===== src/rtl/clause_state_tracker_pkg.sv =====
// Shared types for the clause state tracker: FSM states and counter-width helper.
package clause_state_tracker_pkg;

    typedef enum logic [1:0] {
        ST_IDLE   = 2'd0,
        ST_LOAD   = 2'd1,
        ST_ACTIVE = 2'd2
    } state_t;

    // Bits needed to hold a count in 0..n.
    function automatic int cnt_width(input int n);
        return (n < 1) ? 1 : $clog2(n + 1);
    endfunction

endpackage


===== src/rtl/clause_state_tracker_lit_match.sv =====
// Combinational match of one assignment event against all stored literal slots,
// returning how many slots it makes true and how many it makes false.
module lit_match
    import clause_state_tracker_pkg::*;
#(
    parameter int VAR_W    = 3,
    parameter int MAX_LITS = 8,
    parameter int CNT_W    = cnt_width(MAX_LITS)
) (
    input  logic [MAX_LITS-1:0][VAR_W:0] slots,
    input  logic [MAX_LITS-1:0]          slot_vld,
    input  logic [VAR_W-1:0]             var_idx,
    input  logic                         val,
    output logic [CNT_W-1:0]             ntrue,
    output logic [CNT_W-1:0]             nfalse
);

    always_comb begin
        ntrue  = '0;
        nfalse = '0;
        for (int unsigned k = 0; k < MAX_LITS; k++) begin
            if (slot_vld[k] && (slots[k][VAR_W-1:0] == var_idx)) begin
                // slot literal is {neg, var}: true when the value differs from neg
                if (val != slots[k][VAR_W])
                    ntrue = ntrue + CNT_W'(1);
                else
                    nfalse = nfalse + CNT_W'(1);
            end
        end
    end

endmodule


===== src/rtl/clause_state_tracker.sv =====
// Holds one clause, tracks assign/undo events through a 2-stage pipeline and
// reports the false-literal count and partial-satisfaction flag with a strobe.
module clause_state_tracker
    import clause_state_tracker_pkg::*;
#(
    parameter  int SIZE     = 8,
    parameter  int VAR_NUM  = 8,
    parameter  int MAX_LITS = 8,
    localparam int VAR_W    = $clog2(VAR_NUM)
) (
    input  logic             clock,
    input  logic             rst_n,
    input  logic             clear,
    input  logic             lit_valid,
    input  logic [VAR_W:0]   lit_data,
    input  logic             lit_last,
    output logic             lit_ready,
    input  logic             asg_valid,
    input  logic [VAR_W-1:0] asg_var,
    input  logic             asg_val,
    input  logic             asg_undo,
    output logic             asg_ready,
    output logic [SIZE-1:0]  counter,
    output logic [SIZE-1:0]  clause_size,
    output logic             part_sat,
    output logic             en_part_sat,
    output logic             overflow,
    output logic             asg_err
);

    localparam int LIT_W = VAR_W + 1;
    localparam int CNT_W = cnt_width(MAX_LITS);

    state_t state, state_nx;

    logic [MAX_LITS-1:0][LIT_W-1:0] slots;
    logic [MAX_LITS-1:0]            slot_vld;
    logic [VAR_NUM-1:0]             assigned;
    logic [VAR_NUM-1:0]             val_bm;

    logic             load_fire;
    logic             asg_fire;
    logic             asg_legal;
    logic             eff_val;
    logic [CNT_W-1:0] m_ntrue;
    logic [CNT_W-1:0] m_nfalse;

    logic             s1_valid;
    logic             s1_undo;
    logic [CNT_W-1:0] s1_ntrue;
    logic [CNT_W-1:0] s1_nfalse;

    logic [CNT_W-1:0] sat_cnt;
    logic [CNT_W-1:0] sat_cnt_nx;
    logic [SIZE-1:0]  counter_nx;

    assign lit_ready = (state == ST_IDLE) || (state == ST_LOAD);
    assign asg_ready = (state == ST_ACTIVE);

    always_ff @(posedge clock or negedge rst_n) begin
        if (!rst_n) state <= ST_IDLE;
        else        state <= state_nx;
    end

    always_comb begin
        state_nx = state;
        case (state)
            ST_IDLE:   if (lit_valid) state_nx = lit_last ? ST_ACTIVE : ST_LOAD;
            ST_LOAD:   if (lit_valid && lit_last) state_nx = ST_ACTIVE;
            ST_ACTIVE: state_nx = ST_ACTIVE;
            default:   state_nx = ST_IDLE;
        endcase
        if (clear) state_nx = ST_IDLE;
    end

    always_comb begin
        load_fire = lit_valid && lit_ready && !clear;
        asg_fire  = asg_valid && asg_ready && !clear;
        asg_legal = asg_undo ? assigned[asg_var] : !assigned[asg_var];
        // undo replays the stored value so its deltas exactly cancel the assign
        eff_val   = asg_undo ? val_bm[asg_var] : asg_val;
    end

    lit_match #(
        .VAR_W    (VAR_W),
        .MAX_LITS (MAX_LITS),
        .CNT_W    (CNT_W)
    ) u_lit_match (
        .slots    (slots),
        .slot_vld (slot_vld),
        .var_idx  (asg_var),
        .val      (eff_val),
        .ntrue    (m_ntrue),
        .nfalse   (m_nfalse)
    );

    always_ff @(posedge clock or negedge rst_n) begin
        if (!rst_n) begin
            slots       <= '0;
            slot_vld    <= '0;
            clause_size <= '0;
            overflow    <= 1'b0;
        end else if (clear) begin
            slots       <= '0;
            slot_vld    <= '0;
            clause_size <= '0;
            overflow    <= 1'b0;
        end else if (load_fire) begin
            if (clause_size < SIZE'(MAX_LITS)) begin
                for (int unsigned k = 0; k < MAX_LITS; k++) begin
                    if (SIZE'(k) == clause_size) begin
                        slots[k]    <= lit_data;
                        slot_vld[k] <= 1'b1;
                    end
                end
                clause_size <= clause_size + 1'b1;
            end else begin
                overflow <= 1'b1;
            end
        end
    end

    // S1: legality check and bitmap update land on the same edge, so the next
    // cycle's event already sees them.
    always_ff @(posedge clock or negedge rst_n) begin
        if (!rst_n) begin
            assigned  <= '0;
            val_bm    <= '0;
            s1_valid  <= 1'b0;
            s1_undo   <= 1'b0;
            s1_ntrue  <= '0;
            s1_nfalse <= '0;
            asg_err   <= 1'b0;
        end else if (clear) begin
            assigned  <= '0;
            val_bm    <= '0;
            s1_valid  <= 1'b0;
            s1_undo   <= 1'b0;
            s1_ntrue  <= '0;
            s1_nfalse <= '0;
            asg_err   <= 1'b0;
        end else begin
            s1_valid  <= asg_fire && asg_legal;
            asg_err   <= asg_fire && !asg_legal;
            s1_undo   <= asg_undo;
            s1_ntrue  <= m_ntrue;
            s1_nfalse <= m_nfalse;
            if (asg_fire && asg_legal) begin
                assigned[asg_var] <= !asg_undo;
                if (!asg_undo) val_bm[asg_var] <= asg_val;
            end
        end
    end

    always_comb begin
        counter_nx = s1_undo ? (counter - SIZE'(s1_nfalse)) : (counter + SIZE'(s1_nfalse));
        sat_cnt_nx = s1_undo ? (sat_cnt - s1_ntrue) : (sat_cnt + s1_ntrue);
    end

    always_ff @(posedge clock or negedge rst_n) begin
        if (!rst_n) begin
            counter     <= '0;
            sat_cnt     <= '0;
            part_sat    <= 1'b0;
            en_part_sat <= 1'b0;
        end else if (clear) begin
            counter     <= '0;
            sat_cnt     <= '0;
            part_sat    <= 1'b0;
            en_part_sat <= 1'b0;
        end else begin
            en_part_sat <= s1_valid;
            if (s1_valid) begin
                counter  <= counter_nx;
                sat_cnt  <= sat_cnt_nx;
                part_sat <= (sat_cnt_nx != '0);
            end
        end
    end

endmodule


===== config.mk =====
export PLATFORM = asap7
export DESIGN_NAME = clause_state_tracker
export DESIGN_NICKNAME = d
export VERILOG_FILES = /design/src/rtl/clause_state_tracker_pkg.sv /design/src/rtl/clause_state_tracker_lit_match.sv /design/src/rtl/clause_state_tracker.sv
export SDC_FILE = /design/constraint.sdc
export NUM_CORES = 1
export LEC_CHECK = 0
export ABC_AREA = 1
export BUFFER_PORTS_ARGS = -buffer_cell BUFx2_ASAP7_75t_R
export CAP_MARGIN = 10
export CORE_MARGIN = 2
export CORE_UTILIZATION = 61
export CORNER = TC
export DETAILED_ROUTE_END_ITERATION = 7
export PLACE_DENSITY = 0.8
export SLEW_MARGIN = 20
export SYNTH_ARGS = -nofsm -noshare
export SYNTH_HDL_FRONTEND = slang
export SYNTH_SLANG_ARGS = --single-unit

===== constraint.sdc =====
# times in ps, capacitances in fF
create_clock -name clock -period 1296 [get_ports clock]
set_clock_uncertainty 5 [all_clocks]
set_input_delay 129.6 -clock clock [delete_from_list [all_inputs] [get_ports clock]]
set_output_delay 129.6 -clock clock [all_outputs]
set_load 5 [all_outputs]

[After elaboration in Yosys (flattened, before gate mapping)]
Cells that the tools add are included.
Word-level totals
  flip-flop bits (word level): 92
  bits in latches: 0
  bits in writable memories: 0
  bits in read-only memories: 0
  output and inout bits: 22
  word-level logic and storage cells: 223
  memories: 0
Operators by class
  add/sub/neg operators: 19
  $mul: 0
  divide/modulo/power cells: 0
  magnitude comparators: 3
  equal/unequal tests: 29
  shifts and indexed selects: 0
  mux-type cells: 94
  bitwise operators: 0
  reduce and logical (&&, ||, !) cells: 48
Operator list (count)
  2-to-1 mux 4 bit: 43
  2-to-1 mux 8 bit: 14
  2-to-1 mux 32 bit: 3
  adder 4 x 1 -> 4 bit, second input constant: 14
  == test 3 x 8 -> 1 bit, first input constant: 4
  == test 3 bit: 8
  2-to-1 mux 1 bit: 24
  AND reduction 3 bit: 8
  nonzero test 2 bit: 12
  bitwise mux 8 bit: 2
  == test 2 x 8 -> 1 bit, first input constant: 2
  logical AND 1 bit: 16
  adder 8 x 1 -> 8 bit, second input constant: 1
  adder 8 x 4 -> 8 bit: 1
  == test 1 x 8 -> 1 bit, first input constant: 1
  zero test 8 bit: 1
  less-than comparator 8 x 4 -> 1 bit, second input constant: 1
  2-to-1 mux 2 bit: 4
  inequality test 1 bit: 8
  AND reduction 2 bit: 4
  subtractor 8 x 4 -> 8 bit: 1
  binary-select mux 1 bit (select 3 bit): 2
  case mux 2 bit (3 select lines): 1
  adder 4 bit: 1
  other kinds (13): 17

[Depth between registers and ports, before layout]
Gate-level depths: netlist of the first run.
  depth after elaboration: 28
  depth in mapped cells: 19
  mapped depth without buffers: 18

[Modules after synthesis]
From an unflattened synthesis of the first run, not the netlist that was laid out.
Second synthesis, totals
  cell total of the unflattened synthesis: 730
  area total of the unflattened synthesis: 97.380 um^2
By module, submodules not included
  clause_state_tracker: instances 1, cells each 577, area each 79.009 um^2, sequential area each 34.875 um^2
  lit_match: instances 1, cells each 153, area each 18.371 um^2, sequential area each 0.000 um^2

[Least setup slack after synthesis of the first run]
No wires, ideal clock.
  path type: input port to flip-flop
  from: input asg_var[2]
  to: register s1_ntrue[2]
  setup time: 21.3 ps
  arrival time: 705.3 ps
  data required time: 1269.7 ps
  path slack: 564.4 ps
  stages on the path: 19
  cells stage by stage: BUFx6f NAND2x2 NOR2x2 NAND2x1 NAND2x1 NOR2x1 AOI21x1 XNOR2x2 NAND2x1 FAx1 INVx1 FAx1 INVx1 NOR2x1 INVx1 FAx1 NAND2x1 OAI21x1 NOR2x2
On the way
  cells in the longest elaborated chain, start to end: 28
  elaborated cells on any way between the ends: 51
  those cells by class: 7 x add/sub; 16 x eq/ne; 20 x mux; 8 x reduce/logical
RTL lines
  start, declared: RTL line clause_state_tracker.sv:19  | input logic [VAR_W-1:0] asg_var,
  binary-select mux 1 bit (select 3 bit): RTL line clause_state_tracker.sv:81  | eff_val = asg_undo ? val_bm[asg_var] : asg_val;
  2-to-1 mux 1 bit (implied by the code): RTL line clause_state_tracker.sv:81
  2-to-1 mux 1 bit: RTL line clause_state_tracker.sv:81
  inequality test 1 bit: RTL line clause_state_tracker_lit_match.sv:24  | if (val != slots[k][VAR_W])
  2-to-1 mux 1 bit: RTL line clause_state_tracker_lit_match.sv:24
  2-to-1 mux 4 bit: RTL line clause_state_tracker_lit_match.sv:22  | if (slot_vld[k] && (slots[k][VAR_W-1:0] == var_idx)) begin
  adder 4 x 1 -> 4 bit: RTL line clause_state_tracker_lit_match.sv:25  | ntrue = ntrue + CNT_W'(1);
  2-to-1 mux 4 bit: RTL line clause_state_tracker_lit_match.sv:24
  [12 not listed]
  2-to-1 mux 4 bit: RTL line clause_state_tracker_lit_match.sv:22
  adder 4 x 1 -> 4 bit: RTL line clause_state_tracker_lit_match.sv:25
  2-to-1 mux 4 bit: RTL line clause_state_tracker_lit_match.sv:24
  2-to-1 mux 4 bit: RTL line clause_state_tracker_lit_match.sv:22
  adder 4 x 1 -> 4 bit: RTL line clause_state_tracker_lit_match.sv:25
  2-to-1 mux 4 bit: RTL line clause_state_tracker_lit_match.sv:24
  2-to-1 mux 4 bit (*): RTL line clause_state_tracker_lit_match.sv:22
  2-to-1 mux 4 bit (*): RTL line clause_state_tracker.sv:134  | end else if (clear) begin
  end signal, assigned: RTL line clause_state_tracker.sv:146  | s1_ntrue <= m_ntrue;
  end, declared: RTL line clause_state_tracker.sv:50  | logic [CNT_W-1:0] s1_ntrue;
Every way passes the cells marked *; elsewhere a longest branch is shown, timed or not. The select of a mux whose other input is x is not followed.
A chain may end at the register's enable or synchronous reset.

[Final worst setup path of the first run]
  from: input asg_var[0]
  to: register s1_ntrue[2]
The elaborated chain is that of the path after synthesis.

==> results.py, run 1 <==
metrics = {
    "status": {
        "outcome": "complete, no violations",
    },
    "route": {
        "wl_m2_um": 563,
        "final_antenna_net_count": 0,
        "drt-vias-per-instance": 6.83,
        "dr_wl_m4_um": 143,
        "dr.pass1.iters": 3,
        "drc": 0,
        "num_vias": 5630,
        "totalWireLength_mm": 1.55,
        "wl_per_cell_um": 1.88,
        "wl_m3_um": 809,
        "drt_iter0_markers": 195,
    },
    "pwr": {
        "clkPwrFrac": 0.325,
        "p_seq_frac": 0.426,
        "intPower_mw": 0.0849,
        "ir_drop_v": 0.000671,
        "power.leakage_nw": 64.4,
        "p_comb_frac": 0.250,
        "p_switching_mw": 0.0495,
        "p_per_area_mw_per_mm2": 1440,
        "switching_share": 0.368,
        "power.total_mw": 0.134,
    },
    "clock_network": {
        "cts_tree": "done",
        "cts.htree.levels": 3,
        "hold_buffers": 0,
        "cts_sinks": 92,
        "numCtsBuffers": 9,
        "cts_root_buffer": "BUFx4",
        "clock_latency_ps": 65,
        "cts_setup_buffers": 0,
        "cts.repair.resized": 0,
        "clock_path_buffers": 2,
        "clk_pin_slew_ps": 26,
    },
    "timing": {
        "worstMarginPinSlew_ps": 220,
        "fin_crit_ps": 820,
        "finalMaxSlewViolations": 0,
        "setup_violations": 0,
        "fin_tns_setup_ps": 0,
        "fin_ws_ps": 476,
        "hold_viol_final": 0,
        "rsz0062_at_grt": "no",
        "period_share": 0.632,
        "whs_ps": 51.2,
        "relSlewSlack": 0.313,
        "max_clock_freq_ghz": 1.22,
    },
    "global_route": {
        "grt_pass1_wl_mm": 2.56,
        "globalRouteTotalUtil": 0.0791,
        "grt_pass1_vias": 5225,
        "gr-total-overflow": 0,
        "grt_max_degree": 57,
    },
    "finish": {
        "final_common_cell": "INVx1",
        "final_cells": 824,
        "diodes": 0,
        "final_net_count": 763,
        "final_cell_mix": "102 x INVx1, 92 x DFFASRHQNx1, 92 x TIEHIx1",
        "drive_gt1_frac": 0.221,
        "area.growth.synth_to_final_pct": 10.1,
        "post-route-util": 0.689,
        "final_area_um2": 93.7,
    },
    "synthesis": {
        "netlist_instances": 618,
        "synth_cell_types": 39,
        "synth_area_um2": 85.1,
        "synth_seq_cells": 92,
        "synth_area_per_cell_um2": 0.138,
        "yosysTopAreaCell": "DFFASRHQNx1",
        "yosysWarnings": 1,
        "seq_area_frac_synth": 0.410,
        "synthTopCellsByArea": "DFFASRHQNx1 41%, NOR2x1 7.1%, AO21x1 5.4%",
        "synth_top_area_frac": 0.410,
    },
    "floorplan": {
        "rows": 43,
        "top_level_ports": 37,
        "dieWidth_um": 15.8,
        "start_util": 0.625,
        "die_h_um": 15.8,
        "core_area_um2": 136,
        "dieArea_um2": 250,
    },
    "placed_design": {
        "gp_congestion": 0.575,
        "dp_hpwl_mm": 1.18,
        "post_dp_cell_area_um2": 92.3,
        "numPortBuffers": 36,
        "post-place-ws_ps": 411,
        "dp.cells": 810,
    },
    "worst_setup_path": {
        "crit_arrival_ps": 860,
        "critical_path_required_ps": 1337,
        "startpoint_type": "primary input",
        "worstReg2RegStart": "val_bm[4]",
        "cp_max_fo": 21,
        "worstSetupPathType": "in2reg",
        "reg2reg_slack_ps": 596,
        "crit_path_start": "asg_var[0]",
        "endpoint_kind": "register",
    },
    "job": {
        "maxCapViolCount": 0,
    },
    "hold_path": {
        "worstHoldStart": "assigned[6]",
        "worstHoldPathType": "reg2reg",
    },
}
power by group through the flow:
stage / Combinational (mW) / Clock, mW / Sequential, mW
2_1_floorplan: 0.0289 / 0 / 0.0586
3_3_place_gp: 0.0328 / 0 / 0.0588
3_5_place_dp: 0.0333 / 0 / 0.0589
4_1_cts: 0.0334 / 0.0444 / 0.0572
5_1_grt: 0.0354 / 0.0470 / 0.0574
6_report: 0.0336 / 0.0437 / 0.0572
kinds of logic (layout without fill, tap and decap cells):
family | count (synthesis) | count (layout) | synth area share
compound gates | 145 | 145 | 0.183
xor+xnor | 37 | 37 | 0.0698
fa+ha+maj | 15 | 15 | 0.0343
buf+inv | 131 | 160 | 0.0812
flops | 92 | 92 | 0.410
other cells | 1 | 92 | 0.000514
simple gates | 197 | 197 | 0.221
metal layers:
| metal | GRT usage | share of wire | vias to the layer above |
|---|---|---|---|
| M7 | 0 | 0 | - |
| M6 | 0 | 0 | 0 |
| M5 | 0.0198 | 0.024 | 0 |
| M4 | 0.0181 | 0.092 | 39 |
| M3 | 0.165 | 0.52 | 324 |
| M2 | 0.181 | 0.36 | 3167 |
| M1 | - | - | 2100 |
area by class of cell:
cell class,count,area [µm²]
Multi-Input combinational cell,394,43.2
Clock buffer,12,1.24
Clock inverter,2,0.146
Sequential cell,92,34.9
Inverter,108,4.86
Timing Repair Buffer,38,2.81
Fill cell,709,42.3
Tie cell,92,4.02
Tap cell,86,2.51
synth_stat cells (all sizes together):
cell,number
OA21,17
NOR2,75
OAI22,2
DFFASRHQN,92
AOI21,22
TIEHI,1
AND5,6
XOR2,22
AO22,10
OA211,6
AO31,1
NAND3,4
AO21,53
AND4,10
XNOR2,15
OAI21,29
MAJ,2
OR3,7
OR4,5
AOI22,4
NAND2,32
AND3,20
FA,13
AO221,1
INV,108
BUF,23
OR5,2
NOR3,4
OR2,4
AND2,28
final timing paths:
check / endpoint / cells after the start
setup / recovery: s1_ntrue[2] / 19
hold / removal: assigned[6] / 1
setup reg to reg: s1_ntrue[2] / 17
hold reg to reg: assigned[6] / 1
max in group asynchronous: s1_ntrue[1] / 2
min in group asynchronous: sat_cnt[1] / 1
worst max-delay path: stages:
cell     delay, ps
BUFx2           55
INVx2           61
NAND2x1         30
NAND3x1         14
NAND2x1         14
NOR2x1          17
AOI21x1         46
XNOR2x2         49
NAND2x1         20
FAx1            52
INVx1           19
FAx1            86
INVx1           36
NOR2x1          28
INVx1           18
FAx1            90
NAND2x1         48
OAI21x1         21
NOR2x2          13
state kept, by name, indices dropped and copies added (netlist names):
name	flops
overflow	1
assigned	8
en_part_sat	1
asg_err	1
state	2
counter	8
slot_vld	8
s1_ntrue	4
s1_undo	1
part_sat	1
s1_valid	1
sat_cnt	4
s1_nfalse	4
clause_size	8
slots	32
val_bm	8
Note: power is estimated with default switching activity, not from simulation.
==> run 2, diff against run 1 <==
Settings changed: CORE_UTILIZATION 61 to 56, PLACE_DENSITY 0.8 to 0.77.
Clock period 1296 ps to 750 ps, I/O delays scaled along.
==> run 2 against run 1 <==
Setup slack got worse by 360 ps. Clock-buffer cell count fell by 1. Flip-flop and latch count unchanged. Cell count up 1.5%. Total power increased by 79%. Combinational power rose by 74%. Via count grew 0.28%. Critical path type unchanged. Highest routed layer unchanged.
==> results.py, run 2 (synthesis gave the netlist of run 1 again) <==
metrics = {
    "placed_design": {
        "dp_hpwl_mm": 1.17,
        "post_dp_cell_area_um2": 93.0,
        "numPortBuffers": 36,
        "gp_congestion": 0.578,
    },
    "floorplan": {
        "core_area_um2": 149,
        "dieWidth_um": 16.3,
        "start_util": 0.571,
        "dieArea_um2": 267,
        "top_level_ports": 37,
        "die_h_um": 16.3,
        "rows": 45,
    },
    "clock_network": {
        "cts_tree": "done",
        "hold_buffers": 0,
        "cts_setup_buffers": 0,
        "clock_latency_ps": 67,
        "clk_pin_slew_ps": 27,
        "cts_root_buffer": "BUFx4",
        "numCtsBuffers": 9,
        "clock_path_buffers": 2,
        "cts.repair.resized": 0,
        "cts.htree.levels": 3,
        "cts_sinks": 92,
    },
    "timing": {
        "relSlewSlack": 0.337,
        "fin_tns_setup_ps": 0,
        "finalMaxSlewViolations": 0,
        "hold_viol_final": 0,
        "rsz0062_at_grt": "no",
        "period_share": 0.840,
        "worstMarginPinSlew_ps": 212,
        "max_clock_freq_ghz": 1.59,
        "fin_crit_ps": 630,
        "setup_violations": 0,
    },
    "finish": {
        "drive_gt1_frac": 0.229,
        "regMostFlops": "slots",
        "final_common_cell": "INVx1",
        "largest_reg_flops": 32,
        "area.growth.synth_to_final_pct": 11.2,
        "final_cell_mix": "102 x INVx1, 92 x DFFASRHQNx1, 92 x TIEHIx1",
        "final_net_count": 769,
        "diodes": 0,
        "final_area_um2": 94.6,
    },
    "global_route": {
        "grt_pass1_wl_mm": 2.55,
        "grt_pass1_vias": 5213,
        "grt_max_degree": 56,
        "globalRouteTotalUtil": 0.0733,
        "gr-total-overflow": 0,
    },
    "pwr": {
        "ir_drop_v": 0.000869,
        "power.leakage_nw": 65.4,
        "p_per_area_mw_per_mm2": 2540,
        "power.total_mw": 0.240,
    },
    "route": {
        "drt-vias-per-instance": 6.75,
        "wl_per_cell_um": 1.83,
        "dr.pass1.iters": 4,
        "final_antenna_net_count": 0,
        "drt_iter0_markers": 175,
        "totalWireLength_mm": 1.53,
        "drc": 0,
        "num_vias": 5646,
    },
    "worst_setup_path": {
        "endpoint_kind": "register",
        "reg2regPathDepth": 16,
        "worstSetupPathType": "in2reg",
        "startpoint_type": "primary input",
        "regToRegEndpoint": "s1_nfalse[2]",
        "cp_slowest_stage_delay_ps": 95,
        "cp_max_fo": 15,
        "worstPathCellList": "BUFx2 > INVx2 > NOR2x2 > NAND2x1 > NAND2x1 > NOR2x1 > AOI21x1 > XOR2x2 > INVx1 > NAND2x1 > FAx1 > FAx1 > NOR2x1 > FAx1 > INVx1 > AOI21x1 > AND2x2 > NOR2x2",
        "reg2reg_slack_ps": 131,
        "crit_path_start": "asg_var[0]",
        "crit_slowest_cell": "FAx1",
        "crit_end": "s1_nfalse[2]",
        "worstReg2RegStart": "val_bm[5]",
        "crit_arrival_ps": 672,
        "critical_path_required_ps": 792,
    },
    "status": {
        "outcome": "complete, no violations",
    },
    "job": {
        "maxCapViolCount": 0,
    },
    "hold_path": {
        "worstHoldPathType": "in2async",
    },
}
run 2: cell count changes in the layout (fill, tap and decap cells not counted), sizes merged:
cell and change:
BUF +5, INV +3
run 2: critical path: cells and delay by family:
kind | cells | cell delay [ps]
adders and majority gates | 3 | 208
and+or+nand+nor | 8 | 175
buffers and inverters | 4 | 116
AOI/OAI and AO/OA | 2 | 52
xor gates and xnor gates | 1 | 41
run 2: worst min-delay path by stage:
| stage | start | endpoint | slack, ps | cells after the start |
|---|---|---|---|---|
| 4_1_cts | rst_n | counter[4] | 13 | 1 |
| 6_report | rst_n | counter[4] | 6 | 1 |
| 3_3_place_gp | assigned[4] | assigned[4] | 51 | 1 |
| 5_1_grt | rst_n | counter[4] | 5 | 1 |
| 3_5_place_dp | assigned[3] | assigned[3] | 53 | 1 |
| 2_1_floorplan | assigned[4] | assigned[4] | 48 | 1 |
run 2: metrics by stage:
stage	setup WS, ps	std cells	util	hold WS [ps]
2_1_floorplan	73.0	709	-	48.3
3_3_place_gp	68.0	820	0.624	51.2
3_5_place_dp	49.3	820	0.624	52.5
4_1_cts	123	836	0.635	13.1
5_1_grt	94.9	836	0.635	4.57
6_report	120	836	0.635	5.71
run 2: layer usage:
layer | GRT usage | wire, µm | up-vias
M1 | - | - | 2116
M4 | 0.0189 | 123 | 35
M3 | 0.154 | 812 | 262
M2 | 0.164 | 560 | 3233
M7 | 0 | 0 | -
M5 | 0.0191 | 34 | 0
M6 | 0 | 0 | 0
run 2: area by class of cell:
cell class | count | area, µm²
clock buffers | 11 | 1.20
clock inverters | 5 | 0.423
fillers | 756 | 54.4
inverters | 108 | 4.86
multi-input cells | 394 | 43.2
flip-flops and latches | 92 | 34.9
well taps | 90 | 2.62
tie cells | 92 | 4.02
repair buffers | 44 | 3.34
run 2: power breakdown:
group,internal [mW],switching [mW]
Sequential,0.0937,0.00511
Clock,0.0318,0.0513
Combinational,0.0235,0.0348
==> run 3, diff against run 2 <==
Clock period 750 ps to 505 ps, I/O delays scaled along.
==> run 3 against run 2 <==
The run now ends with negative setup slack unresolved. Critical path depth decreased by 1. Combinational power increased by 69%. Clock power increased by 46%. Non-clock buffer count increased by 60. Critical path type is now reg2reg.
==> results.py, run 3 (synthesis gave the netlist of run 1 again) <==
metrics = {
    "finish": {
        "regMostFlops": "slots",
        "final_area_um2": 101,
        "area.growth.synth_to_final_pct": 18.5,
        "final_cell_mix": "95 x INVx1, 92 x DFFASRHQNx1, 92 x TIEHIx1",
        "fillers": 777,
        "drive_gt1_frac": 0.301,
        "largest_reg_flops": 32,
        "final_common_cell": "INVx1",
        "final_net_count": 829,
        "diodes": 0,
    },
    "floorplan": {
        "start_util": 0.571,
        "dieArea_um2": 267,
        "die_h_um": 16.3,
        "rows": 45,
        "top_level_ports": 37,
        "core_area_um2": 149,
        "dieWidth_um": 16.3,
    },
    "route": {
        "dr.pass1.iters": 4,
        "wl_per_cell_um": 1.80,
        "drt_iter0_markers": 132,
        "drt-vias-per-instance": 6.61,
        "final_antenna_net_count": 0,
        "num_vias": 5919,
        "drc": 0,
        "totalWireLength_mm": 1.61,
    },
    "worst_setup_path": {
        "startpoint_type": "register",
        "cp_max_fo": 5,
        "worstSetupPathType": "reg2reg",
        "critical_path_required_ps": 548,
        "crit_arrival_ps": 588,
        "endpoint_kind": "register",
        "reg2reg_slack_ps": -39,
    },
    "timing": {
        "rsz0062_at_grt": "yes",
        "fin_crit_ps": 544,
        "period_share": 1.08,
        "fin_tns_setup_ps": -226,
        "setup_violations": 7,
        "finalMaxSlewViolations": 0,
        "relSlewSlack": 0.552,
        "max_clock_freq_ghz": 1.84,
        "whs_ps": 7.64,
        "hold_viol_final": 0,
        "worstMarginPinSlew_ps": 143,
        "fin_ws_ps": -39.4,
    },
    "global_route": {
        "grt_max_degree": 76,
        "grt_pass1_vias": 5552,
        "grtUsagem4": 0.0195,
        "use_m3": 0.165,
        "grt_pass1_wl_mm": 2.69,
        "globalRouteTotalUtil": 0.0767,
        "grt_busiest_layer": "M2",
        "gr-total-overflow": 0,
        "grtUsagem2": 0.169,
    },
    "status": {
        "violations": "negative setup slack",
        "outcome": "finished, violations left",
    },
    "clock_network": {
        "numCtsBuffers": 9,
        "cts_sinks": 92,
        "cts.htree.levels": 3,
        "cts_tree": "done",
        "clk_pin_slew_ps": 28,
        "cts_root_buffer": "BUFx4",
        "clock_latency_ps": 67,
        "clock_path_buffers": 2,
    },
    "placed_design": {
        "gp_congestion": 0.578,
        "numPortBuffers": 36,
        "post_dp_cell_area_um2": 97.2,
        "dp_hpwl_mm": 1.21,
    },
    "pwr": {
        "p_per_area_mw_per_mm2": 3630,
        "ir_drop_v": 0.00130,
        "power.leakage_nw": 76.5,
        "power.total_mw": 0.366,
    },
    "hold_path": {
        "worstHoldPathType": "in2reg",
    },
    "job": {
        "maxCapViolCount": 0,
    },
}
run 3: cell types whose count changed in the layout (fill, tap and decap cells not counted), sizes merged:
cell  previous run  this run
BUF             55       117
INV            113       111
run 3: what timing repair did:
item                                    CTS  global route
hold buffers                              0             3
cloned                                    0             0
endpoints found under the hold margin     0            20
pin swaps                                26             9
endpoints found under the setup margin    7             8
gates resized for setup                  13             0
setup buffers                             8             1
run 3: power breakdown:
group          total, mW  internal [mW]  switching [mW]
Sequential         0.147          0.139         0.00729
Combinational     0.0986         0.0431          0.0554
Clock              0.121         0.0476          0.0730
run 3: path summary, 6_finish.rpt:
path | from | endpoint | depth (start not counted)
setup / recovery | val_bm[2] | s1_nfalse[2] | 17
hold / removal | lit_valid | state[0] | 2
setup reg to reg | val_bm[2] | s1_nfalse[2] | 17
hold reg to reg | assigned[3] | assigned[3] | 1
max in group asynchronous | rst_n | val_bm[2] | 6
min in group asynchronous | rst_n | clause_size[5] | 4
run 3: through the flow:
stage | utilization | std cells | setup WS [ps]
floorplan | - | 709 | -133
global placement | 0.652 | 866 | -77.7
detailed placement | 0.652 | 866 | -93.1
CTS | 0.671 | 890 | -35.3
global route | 0.677 | 896 | -65.8
finish | 0.677 | 896 | -39.4
run 3: layer usage:
layer  wire [µm]  share of wire  vias to the layer above
M3           863           0.54                      340
M2           568           0.35                     3302
M7             1        0.00062                        -
M5            33          0.021                        2
M1             -              -                     2234
M4           141          0.088                       39
M6             0              0                        2
run 3: critical path, cell delays in order (launching register included):
cell and delay (ps):
DFFASRHQNx1 71, INVx2 18, NAND3x1 13, NAND2x1 15, NOR2x1 16, AOI21x1 30, XNOR2x2 48, INVx2 12
NAND2x2 11, FAx1 62, FAx1 53, BUFx3 29, NOR2x2 14, FAx1 43, INVx1 29, AOI21x1 20
AND2x2 27, NOR2x2 10
run 3: final cells by class:
cell class / count / area, µm² / share of cell area
timing repair buffer: 104 / 9.19 / 0.0911
tap: 90 / 2.62 / 0.0260
multi-input combinational: 394 / 43.6 / 0.432
inverter: 108 / 4.97 / 0.0493
clock buffer: 13 / 1.31 / 0.0130
sequential: 92 / 34.9 / 0.346
tie: 92 / 4.02 / 0.0399
clock inverter: 3 / 0.262 / 0.00260
